### src/rtl/demod_ppm.sv
// rtl/demod_ppm.sv - receive-side PPM demodulator with frame sync on the rising edge of i_busy
//
// Purpose:
//   Opens a 2^N-slot window on each rising edge of i_busy. The window starts
//   one cycle after that edge. The block records the slot of the first pulse
//   seen on i_ppm and reports it as a signed symbol, slot - 2^(N-1), with a
//   one-cycle o_valid strobe. The strobe comes one cycle after the last slot.
//
// Ports:
//   i_clk    clock, all logic on posedge
//   i_rst_n  asynchronous active-low reset
//   i_ppm    PPM pulse line, synchronous to i_clk
//   i_busy   frame-sync level; a 0->1 transition starts a frame
//   o_data   recovered signed symbol, held until the next result
//   o_valid  one-cycle strobe; o_data (and o_err) updated this cycle
//   o_busy   high while the sampling window is open
//   o_err    frame error flag qualified by o_valid (only with PPM_DEMOD_ERR_EN)
//
// Configuration:
//   PPM_DEMOD_ERR_EN  when defined, every frame produces o_valid and o_err
//                     reports zero or multiple pulses; when undefined, empty
//                     frames produce no result at all.

module demod_ppm #(
  parameter int N = 4
) (
  input  logic         i_clk,
  input  logic         i_rst_n,
  input  logic         i_ppm,
  input  logic         i_busy,
  output logic [N-1:0] o_data,
  output logic         o_valid,
`ifdef PPM_DEMOD_ERR_EN
  output logic         o_busy,
  output logic         o_err
`else
  output logic         o_busy
`endif
);

  typedef enum logic [1:0] {
    IDLE   = 2'd0,
    ACTIVE = 2'd1,
    DONE   = 2'd2
  } state_t;

  localparam logic [N-1:0] CNT_ONE  = {{(N-1){1'b0}}, 1'b1};
  localparam logic [N-1:0] CNT_LAST = {N{1'b1}};

  state_t       r_state;
  logic         r_busy_q;
  logic [N-1:0] r_cnt;
  logic [1:0]   r_npulse;
  logic [N-1:0] r_slot;

  logic         w_start;
  logic         w_last;
  logic [1:0]   w_npulse_nxt;
  logic [N-1:0] w_slot_nxt;
  logic [N-1:0] w_sym;

  assign w_start = i_busy & ~r_busy_q;
  assign w_last  = (r_cnt == CNT_LAST);

  // The last slot is sampled in the same cycle the result is registered,
  // so the result is built from the next-state pulse count and slot.
  always_comb begin
    w_npulse_nxt = r_npulse;
    w_slot_nxt   = r_slot;
    if (i_ppm) begin
      if (r_npulse != 2'd2) begin
        w_npulse_nxt = r_npulse + 2'd1;
      end
      if (r_npulse == 2'd0) begin
        w_slot_nxt = r_cnt;
      end
    end
  end

  // slot - 2^(N-1) in N-bit two's complement is the slot with its MSB flipped.
  assign w_sym = {~w_slot_nxt[N-1], w_slot_nxt[N-2:0]};

  always_ff @(posedge i_clk or negedge i_rst_n) begin
    if (!i_rst_n) begin
      r_state  <= IDLE;
      r_busy_q <= 1'b0;
      r_cnt    <= '0;
      r_npulse <= 2'd0;
      r_slot   <= '0;
      o_data   <= '0;
      o_valid  <= 1'b0;
      o_busy   <= 1'b0;
`ifdef PPM_DEMOD_ERR_EN
      o_err    <= 1'b0;
`endif
    end else begin
      r_busy_q <= i_busy;
      o_valid  <= 1'b0;
      case (r_state)
        IDLE: begin
          if (w_start) begin
            r_state  <= ACTIVE;
            r_cnt    <= '0;
            r_npulse <= 2'd0;
            r_slot   <= '0;
            o_busy   <= 1'b1;
          end
        end
        ACTIVE: begin
          r_npulse <= w_npulse_nxt;
          r_slot   <= w_slot_nxt;
          r_cnt    <= r_cnt + CNT_ONE;
          if (w_last) begin
            r_state <= DONE;
            o_busy  <= 1'b0;
`ifdef PPM_DEMOD_ERR_EN
            o_valid <= 1'b1;
            o_err   <= (w_npulse_nxt != 2'd1);
            o_data  <= (w_npulse_nxt == 2'd0) ? '0 : w_sym;
`else
            if (w_npulse_nxt != 2'd0) begin
              o_valid <= 1'b1;
              o_data  <= w_sym;
            end
`endif
          end
        end
        DONE: begin
          // Re-arm immediately so a frame starting right behind this one is kept.
          if (w_start) begin
            r_state  <= ACTIVE;
            r_cnt    <= '0;
            r_npulse <= 2'd0;
            r_slot   <= '0;
            o_busy   <= 1'b1;
          end else begin
            r_state <= IDLE;
          end
        end
        default: begin
          r_state <= IDLE;
          o_busy  <= 1'b0;
        end
      endcase
    end
  end

endmodule

### config.mk
export PLATFORM = asap7
export DESIGN_NAME = demod_ppm
export DESIGN_NICKNAME = d
export VERILOG_FILES = /design/src/rtl/demod_ppm.sv
export SDC_FILE = /design/constraint.sdc
export NUM_CORES = 1
export LEC_CHECK = 0
export BUFFER_PORTS_ARGS = -buffer_cell BUFx2_ASAP7_75t_R
export CAP_MARGIN = 20
export CORE_ASPECT_RATIO = 0.7
export CORE_MARGIN = 1
export CORE_UTILIZATION = 52
export CORNER = TC
export CTS_CLUSTER_DIAMETER = 40
export DETAILED_ROUTE_END_ITERATION = 10
export PLACE_DENSITY = 0.76
export SLEW_MARGIN = 0
export SYNTH_ARGS = -nofsm -noshare
export SYNTH_HDL_FRONTEND = slang
export SYNTH_SLANG_ARGS = --single-unit
### constraint.sdc
# times in ps, capacitances in fF
create_clock -name i_clk -period 240 [get_ports i_clk]
set_input_delay 24 -clock i_clk [delete_from_list [all_inputs] [get_ports i_clk]]
set_output_delay 24 -clock i_clk [all_outputs]
set_load 2 [all_outputs]
==> run_results.csv, run 1 <==
group,metric,value,unit
status,status,"completed",
die,core-area,25.2,µm²
layout,final_area,17.6,µm²
drt,viasPerCell,6.19,
logic_synthesis,synth.lib_cells_used.distinct,23,
clock_tree,clk_path_buf_depth,2,
worst_hold_path,whs_path_depth,3,
place,dp.cells,152,
die,row_count,15,
setup_path,crit_fanout,6,
setup_path,worstSetupPathType,"reg -> reg",
setup_path,cp_cell_sequence,"OR4x1 -> OR3x2 -> OR4x1 -> OAI21x1",
logic_synthesis,ys_ff_latch,19,
sta,period_minus_slack,238,ps
clock_tree,clockRootBuffer,"BUFx2",
logic_synthesis,syn_area,14.4,µm²
sta,hold_ws,9.66,ps
sta,timing.fmax,4.21,GHz
place,dp_slack,2.84,ps
worst_hold_path,min_from,"i_busy",
setup_path,cpMaxStageDelayCell,"DFFASRHQNx1",
logic_synthesis,syn_avg_cell_area,0.151,µm²
layout,fill_cells,132,
drt,post_drt_wl_per_cell,1.52,µm
sta,rsz0062_at_grt,"yes",
setup_path,worst_path_largest_cell_delay,67,ps
run,drv_cap,0,
clock_tree,clk_pin_slew,31,ps
sta,setup_viol,0,
sta,hold_viol_final,0,
layout,fin_nets,138,
layout,fin_cells,163,
clock_tree,cts_num_sinks,19,
setup_path,r2r_setup_slack,2,ps
layout,area_growth,22.7,%
place,port_buffers,9,
power,p_per_area,25000,mW/mm²
global_route,grt_overflow,0,
worst_hold_path,hold-path-endpoint,"r_busy_q",
clock_tree,clock_latency,46,ps
logic_synthesis,yosysWarnings,1,
clock_tree,cts_buffers,3,
drt,drt_first_pass_iters,3,
drt,drt-initial-drc-count,18,
setup_path,cpMostUsedCell,"OR4x1",
setup_path,cp_data_required_time,267,ps
drt,ant_nets,0,
layout,drive_above_1_share,28.6,%
setup_path,start_kind,"flip-flop",
worst_hold_path,hold_class,"in -> reg",
logic_synthesis,synthCells,95,
sta,fin_ws,2.46,ps
die,dieArea,53.0,µm²
setup_path,cp_num_buf_inv,0,
sta,tightest_slew,81.1,ps
power,p_leak,11.8,nW
place,dpl.hpwl,191,µm
sta,max-slew-margin-rel,74.6,%
power,peakVddDrop,0.00449,V
sta,maxSlewViolCount,0,
setup_path,reg2regPathDepth,4,
setup_path,rr_startpoint,"r_cnt[3]",
clock_tree,cts.repair.resized,0,
sta,skew,3.66,ps
die,initial_utilization,57.1,%
layout,num_antenna_cells,0,
global_route,grtUsageTotal,6.47,%
drt,routed_wl,247,µm
clock_tree,cts_tree,"built",
place,place_area,16.7,µm²
sta,fin_crit_sh,99.0,%
global_route,grt_max_degree,20,
logic_synthesis,seq_area_frac_synth,50.2,%
setup_path,cp_top_family,"simple AND/OR/NAND/NOR gates",
global_route,grt_pass1_wl,430,µm
drt,vias,1009,
clock_tree,h-tree-depth,1,
die,ios,10,
sta,tns,0,ps
die,die_y,6.40,µm
drt,drc_errors,0,
setup_path,end_kind,"flip-flop",
global_route,grt_pass1_vias,904,
setup_path,cp.arrival,265,ps
die,die_x,8.28,µm
setup_path,r2r-end,"o_data[1]",
place,gp_congestion,0.471,
[worst reg2reg max path, delay by kind of cell, from the launching register on]
| kind | cells | stage delay (ps) |
|---|---|---|
| DFF | 1 | 67 |
| and+or+nand+nor | 3 | 142 |
| AOI/OAI and AO/OA | 1 | 10 |
[layout make-up]
cell class,count,area [µm²],area share (%)
Tie cell,19,0.831,4.71
Timing Repair Buffer,23,1.94,11.0
Inverter,14,0.612,3.47
Sequential cell,19,7.20,40.9
Tap cell,30,0.875,4.96
Clock buffer,4,0.292,1.65
Multi-Input combinational cell,54,5.88,33.3
[routing by layer]
layer  GRT usage (%)  up-vias  routed length, µm
M2              16.2      539                 95
M6                 0        0                  0
M5              1.98        0                  6
M4              2.54       12                 31
M3              11.3       76                114
M1                 -      382                  -
M7                 0        -                  0
[what timing repair did]
item	CTS	global route
hold buffers	4	0
setup endpoints to repair	0	4
setup buffers	0	3
endpoints found under the hold margin	20	0
[worst max path at each step]
stage / startpoint / endpoint / slack (ps) / cells past startpoint
global placement: r_cnt[3] / o_data[1] / 5 / 4
CTS: r_cnt[2] / o_data[1] / 4 / 4
floorplan: r_cnt[3] / o_data[0] / -6 / 4
detailed placement: r_cnt[3] / o_data[2] / 3 / 4
global route: r_cnt[3] / o_data[1] / -4 / 4
finish: r_cnt[3] / o_data[1] / 2 / 4
[placed cells by master, fill, tap and decap left out]
master,n
NAND3x1,1
OAI21x1,7
OR3x2,1
OAI22x1,5
BUFx6f,2
NOR3x2,1
AND3x1,5
BUFx2,17
OR3x1,3
AND2x2,4
OA21x2,4
BUFx3,8
DFFASRHQNx1,19
AND4x1,4
TIEHIx1,19
XNOR2x2,1
NOR2x1,1
AO21x1,8
AO221x1,1
INVx1,14
OR4x1,6
AOI21x1,1
NAND2x1,1
[power breakdown]
part	total (mW)	internal, mW	switching (mW)
registers	0.159	0.134	0.0254
logic	0.237	0.113	0.125
clock network	0.0445	0.0170	0.0274
[sequential cells by signal, indices dropped and copies added, names as in the netlist]
name      count
o_valid       1
r_busy_q      1
r_slot        4
o_busy        1
r_cnt         4
r_npulse      2
o_data        4
r_state       2
[Yosys cell counts]
cell | instances | area, µm²
DFFASRHQNx1 | 19 | 7.20
INVx1 | 14 | 0.612
AO21x1 | 8 | 0.700
OAI21x1 | 7 | 0.816
OR4x1 | 6 | 0.612
AND3x1 | 5 | 0.437
BUFx2 | 5 | 0.365
OAI22x1 | 5 | 0.729
AND2x2 | 4 | 0.350
AND4x1 | 4 | 0.408
OA21x2 | 4 | 0.408
OR3x1 | 3 | 0.262
AO221x1 | 1 | 0.146
AOI21x1 | 1 | 0.117
BUFx4f | 1 | 0.117
BUFx6f | 1 | 0.146
NAND2x1 | 1 | 0.0875
NAND3x1 | 1 | 0.160
NOR2x1 | 1 | 0.0875
NOR3x2 | 1 | 0.292
OR3x2 | 1 | 0.102
TIEHIx1 | 1 | 0.0437
XNOR2x2 | 1 | 0.160
[cells by family (layout without fill, tap and decap cells)]
group | Yosys count | count (layout) | share of synthesized area, %
and+or+nand+nor | 27 | 27 | 19.5
AOI/OAI and AO/OA | 26 | 26 | 20.3
buffers and inverters | 21 | 41 | 8.63
DFF | 19 | 19 | 50.2
other | 1 | 19 | 0.305
xor gates and xnor gates | 1 | 1 | 1.12
[through the flow]
step / util [%] / power (mW)
final: 70.1 / 0.441
after global routing: 70.1 / 0.458
after CTS: 68.6 / 0.428
after detailed placement: 66.3 / 0.383
after global placement: 66.3 / 0.380
after floorplan: - / 0.348
(Power assumes the default switching activity.)
==> run 2: changes to the inputs <==
--- a/config.mk
+++ b/config.mk
@@ -13,6 +13,7 @@
 export CORNER = TC
 export CTS_CLUSTER_DIAMETER = 40
 export DETAILED_ROUTE_END_ITERATION = 10
+export MAX_ROUTING_LAYER = M5
 export PLACE_DENSITY = 0.76
 export SLEW_MARGIN = 0
 export SYNTH_ARGS = -nofsm -noshare
==> run_results.csv, run 2 (synthesis gave the netlist of run 1 again) <==
group,metric,value,unit
status,status,"completed",
die,die_y,6.40,µm
global_route,grt_pass1_vias,926,
die,die_x,8.28,µm
drt,viasPerCell,6.59,
die,initial_utilization,57.1,%
setup_path,end_kind,"flip-flop",
run,drv_cap,0,
layout,num_antenna_cells,0,
setup_path,reg2regPathDepth,4,
sta,tightest_slew,88.4,ps
power,intPower,0.261,mW
power,power_frac_clock,10.3,%
place,port_buffers,9,
global_route,grtUsageTotal,8.47,%
power,p_per_area,25100,mW/mm²
layout,drive_above_1_share,29.3,%
drt,drt_first_pass_iters,2,
clock_tree,clk_pin_slew,33,ps
drt,drt-initial-drc-count,9,
clock_tree,cts_buffers,3,
die,dieArea,53.0,µm²
clock_tree,clock_latency,46,ps
power,p_seq_share,36.9,%
clock_tree,cts_num_sinks,19,
sta,period_minus_slack,234,ps
clock_tree,clk_path_buf_depth,2,
worst_hold_path,hold-path-endpoint,"r_busy_q",
die,core-area,25.2,µm²
layout,fin_nets,138,
clock_tree,h-tree-depth,1,
power,p_leak,11.7,nW
sta,timing.fmax,4.27,GHz
die,ios,10,
layout,multi_input_area,5.89,µm²
place,gp_congestion,0.480,
global_route,grt_pass1_wl,438,µm
sta,skew,3.99,ps
clock_tree,clockRootBuffer,"BUFx2",
drt,ant_nets,0,
layout,area_growth,22.4,%
setup_path,worstSetupPathType,"reg -> reg",
setup_path,rr_startpoint,"r_cnt[2]",
place,place_area,16.7,µm²
clock_tree,cts_tree,"built",
sta,hold_viol_final,0,
layout,reg.largest.list,"o_data x4, r_cnt x4, r_slot x4",
layout,fin_cells,163,
drt,vias,1074,
power,total_power,0.441,mW
setup_path,r2r_setup_slack,6,ps
sta,rsz0062_at_grt,"no",
layout,final_area,17.6,µm²
worst_hold_path,whs_path_depth,3,
layout,final_cell_mix,"DFFASRHQNx1, TIEHIx1, BUFx2",
global_route,grt_max_degree,20,
global_route,grt_overflow,0,
setup_path,crit_fanout,6,
place,dpl.hpwl,190,µm
sta,fin_crit_sh,97.5,%
power,peakVddDrop,0.00406,V
drt,post_drt_wl_per_cell,1.58,µm
power,pwr-share-comb,52.8,%
layout,fill_cells,128,
sta,setup_viol,0,
die,row_count,15,
sta,max-slew-margin-rel,72.4,%
drt,drc_errors,0,
worst_hold_path,min_from,"i_busy",
power,swShare,40.9,%
setup_path,r2r-end,"o_data[0]",
place,dp.cells,152,
setup_path,start_kind,"flip-flop",
power,p_switching,0.180,mW
sta,maxSlewViolCount,0,
setup_path,cp.arrival,262,ps
setup_path,cp_data_required_time,268,ps
worst_hold_path,hold_class,"in -> reg",
drt,routed_wl,257,µm
layout,regArea,7.20,µm²
[run 2: power groups by stage]
stage | sequential [mW] | combinational (mW) | clock, mW
final | 0.163 | 0.233 | 0.0455
after global routing | 0.164 | 0.244 | 0.0471
after CTS | 0.168 | 0.215 | 0.0454
after detailed placement | 0.171 | 0.212 | 0
after global placement | 0.170 | 0.209 | 0
after floorplan | 0.160 | 0.188 | 0
[run 2: worst max path at each step]
stage,startpoint,to,slack [ps]
floorplan,r_cnt[3],o_data[0],-6
global placement,r_cnt[3],o_data[1],5
detailed placement,r_cnt[3],o_data[0],4
CTS,r_cnt[3],o_data[1],4
global route,r_cnt[2],o_data[0],2
finish,r_cnt[2],o_data[0],6
[run 2: metrics by stage]
step                      TNS [ps]  util, %  hold WS, ps  setup slack (ps)
after floorplan              -17.1        -         2.84             -5.68
after global placement           0     66.3         30.9              5.18
after detailed placement         0     66.3         31.3              4.09
after CTS                        0     68.6         9.01              3.96
after global routing             0     69.9         8.32              2.33
final                            0     69.9         9.91              5.99
[run 2: critical path: stages (launching register included)]
cell	delay (ps)
DFFASRHQNx1	67
OR4x1	45
OR3x2	50
OR4x1	43
OAI21x1	10
[run 2: layout make-up]
type,instances,share of cell area [%]
tap,30,4.98
inverter,14,3.48
sequential,19,41.0
timing repair buffer,23,10.7
clock buffer,4,1.66
multi-input combinational,54,33.5
tie,19,4.73
[run 2: metal layers]
| layer | global-route usage [%] | part of all wire [%] | wire length, µm | vias to the layer above |
|---|---|---|---|---|
| M4 | 2.70 | 11 | 28 | 15 |
| M6 | - | 0 | 0 | 0 |
| M1 | - | - | - | 382 |
| M3 | 11.7 | 49 | 127 | 86 |
| M5 | 1.57 | 1.9 | 5 | 0 |
| M7 | - | 0 | 0 | - |
| M2 | 16.1 | 37 | 96 | 591 |
[run 2: repair_timing]
action | 4_1_cts | 5_1_grt
hold buffers | 4 | 0
hold endpoints to repair | 20 | 0
endpoints found under the setup margin | 0 | 4
gates resized for setup | 0 | 1
setup buffers | 0 | 3
==> run 3: changes to the inputs <==
--- a/config.mk
+++ b/config.mk
@@ -5,6 +5,7 @@
 export SDC_FILE = /design/constraint.sdc
 export NUM_CORES = 1
 export LEC_CHECK = 0
+export ABC_AREA = 1
 export BUFFER_PORTS_ARGS = -buffer_cell BUFx2_ASAP7_75t_R
 export CAP_MARGIN = 20
 export CORE_ASPECT_RATIO = 0.7
@@ -14,7 +15,7 @@
 export CTS_CLUSTER_DIAMETER = 40
 export DETAILED_ROUTE_END_ITERATION = 10
 export MAX_ROUTING_LAYER = M5
-export PLACE_DENSITY = 0.76
+export PLACE_DENSITY = 0.75
 export SLEW_MARGIN = 0
 export SYNTH_ARGS = -nofsm -noshare
 export SYNTH_HDL_FRONTEND = slang
==> run_results.csv, run 3 <==
group,metric,value,unit
status,status,"completed",
layout,num_antenna_cells,0,
die,core-area,27.8,µm²
setup_path,worstSetupPathType,"reg -> reg",
clock_tree,clk_pin_slew,32,ps
drt,drt_first_pass_iters,2,
clock_tree,h-tree-depth,1,
logic_synthesis,synth.most_common_cell,"DFFASRHQNx1",
setup_path,reg2regPathDepth,7,
power,p_switching,0.219,mW
drt,drc_errors,0,
run,drv_cap,0,
layout,fin_nets,147,
drt,routed_wl,236,µm
setup_path,crit_fanout,6,
logic_synthesis,ys_ff_latch,19,
global_route,grt_pass1_vias,922,
sta,fin_crit_sh,93.4,%
layout,multi_input_area,6.79,µm²
sta,max-slew-margin-rel,74.4,%
power,p_seq_share,33.9,%
sta,tightest_slew,82.0,ps
layout,final_cell_mix,"DFFASRHQNx1, TIEHIx1, BUFx2",
logic_synthesis,synthTopCellsByCount,"DFFASRHQNx1, OAI21x1, NAND2x1",
sta,period_minus_slack,224,ps
global_route,grt_pass1_wl,406,µm
layout,fill_cells,153,
sta,maxSlewViolCount,0,
logic_synthesis,ys_top_cells_by_area,"DFFASRHQNx1, OAI21x1, NAND2x1",
clock_tree,clk_path_buf_depth,2,
global_route,grt_overflow,0,
setup_path,start_kind,"flip-flop",
place,dpl.hpwl,185,µm
die,die_x,8.47,µm
logic_synthesis,synth_top_area_share,47.3,%
layout,area_growth,22.5,%
sta,setup_viol,0,
drt,ant_nets,0,
power,p_leak,11.7,nW
logic_synthesis,seq_area_frac_synth,47.3,%
logic_synthesis,synthFlopType,"DFFASRHQNx1",
sta,tns,0,ps
die,ios,10,
drt,drt-initial-drc-count,5,
logic_synthesis,async_flop_share,100,%
place,gp_congestion,0.489,
global_route,grtUsageTotal,7.89,%
worst_hold_path,hold_class,"in -> reg",
clock_tree,cts_buffers,3,
power,swShare,43.8,%
die,initial_utilization,54.8,%
layout,drive_above_1_share,32.4,%
layout,reg.largest.list,"o_data x4, r_cnt x4, r_slot x4",
sta,hold_viol_final,0,
power,p_per_area,26800,mW/mm²
clock_tree,cts_num_sinks,19,
sta,hold_ws,11.9,ps
logic_synthesis,syn_avg_cell_area,0.151,µm²
setup_path,end_kind,"flip-flop",
worst_hold_path,whs_path_depth,3,
clock_tree,clockRootBuffer,"BUFx2",
die,die_y,6.53,µm
clock_tree,clock_latency,46,ps
logic_synthesis,yosysTopAreaCell,"DFFASRHQNx1",
power,pwr-share-comb,57.0,%
clock_tree,cts_tree,"built",
layout,regArea,7.20,µm²
sta,timing.fmax,4.46,GHz
global_route,grt_max_degree,20,
setup_path,cp.arrival,267,ps
drt,viasPerCell,5.52,
logic_synthesis,synthCells,101,
logic_synthesis,synth.lib_cells_used.distinct,23,
logic_synthesis,syn_area,15.2,µm²
sta,skew,3.58,ps
drt,post_drt_wl_per_cell,1.36,µm
setup_path,cp_data_required_time,283,ps
die,dieArea,55.2,µm²
sta,rsz0062_at_grt,"no",
die,row_count,16,
power,intPower,0.281,mW
power,power_frac_clock,9.0,%
drt,vias,960,
logic_synthesis,yosysWarnings,1,
place,port_buffers,9,
power,peakVddDrop,0.00523,V
[run 3: per-layer routing]
layer  wire length, µm  global-route usage (%)
M7                   0                       -
M4                  18                    2.64
M6                   0                       -
M2                  91                    13.2
M5                   7                    1.38
M3                 119                    12.3
[run 3: repair_timing]
action | in CTS | in global routing
resized for setup | 0 | 0
setup buffers | 0 | 0
hold buffers | 4 | 0
endpoints found under the hold margin | 20 | 0
[run 3: stage by stage]
step	setup WS (ps)	total power [mW]	instances	cell area [µm²]	utilization, %
finish	15.8	0.500	174	18.6	67.2
global route	7.18	0.519	174	18.6	67.2
CTS	16.3	0.503	174	18.6	67.2
detailed placement	16.9	0.458	166	18.1	65.1
global placement	16.8	0.455	166	18.1	65.1
floorplan	15.3	0.399	119	16.0	-
[run 3: cell families after synthesis]
family                    share of synthesized area (%)
and+or+nand+nor                                    25.2
AOI/OAI and AO/OA                                  18.4
DFF                                                47.3
buffers and inverters                              7.76
xor gates and xnor gates                           1.05
other                                             0.287
[run 3: power by group through the flow]
| stage | clock [mW] | sequential [mW] | combinational, mW |
|---|---|---|---|
| global route | 0.0476 | 0.172 | 0.300 |
| floorplan | 0 | 0.178 | 0.221 |
| detailed placement | 0 | 0.173 | 0.286 |
| CTS | 0.0452 | 0.170 | 0.288 |
| global placement | 0 | 0.172 | 0.283 |
| finish | 0.0452 | 0.170 | 0.285 |
[run 3: layout make-up]
type                            instances  share of cell area [%]
Sequential cell                        19                    38.6
Multi-Input combinational cell         63                    36.4
Timing Repair Buffer                   22                    9.62
Tap cell                               32                    5.00
Tie cell                               19                    4.46
Inverter                               15                    4.30
Clock buffer                            4                    1.56
[run 3: path summary, 6_finish.rpt]
check / from / to / slack (ps)
min in group asynchronous: i_rst_n / r_cnt[2] / 14
min reg2reg: o_data[1] / o_data[1] / 65
max in group asynchronous: i_rst_n / o_data[3] / 202
max: r_npulse[0] / o_data[3] / 16
max reg2reg: r_npulse[0] / o_data[3] / 16
min: i_busy / r_busy_q / 12
[run 3: worst max-delay path, stage by stage (launching register included)]
cell and delay [ps]:
DFFASRHQNx1 63, BUFx6f 24, INVx4 9, OR3x1 50
NAND2x1 24, OAI21x1 19, NAND2x1 19, NAND2x1 10
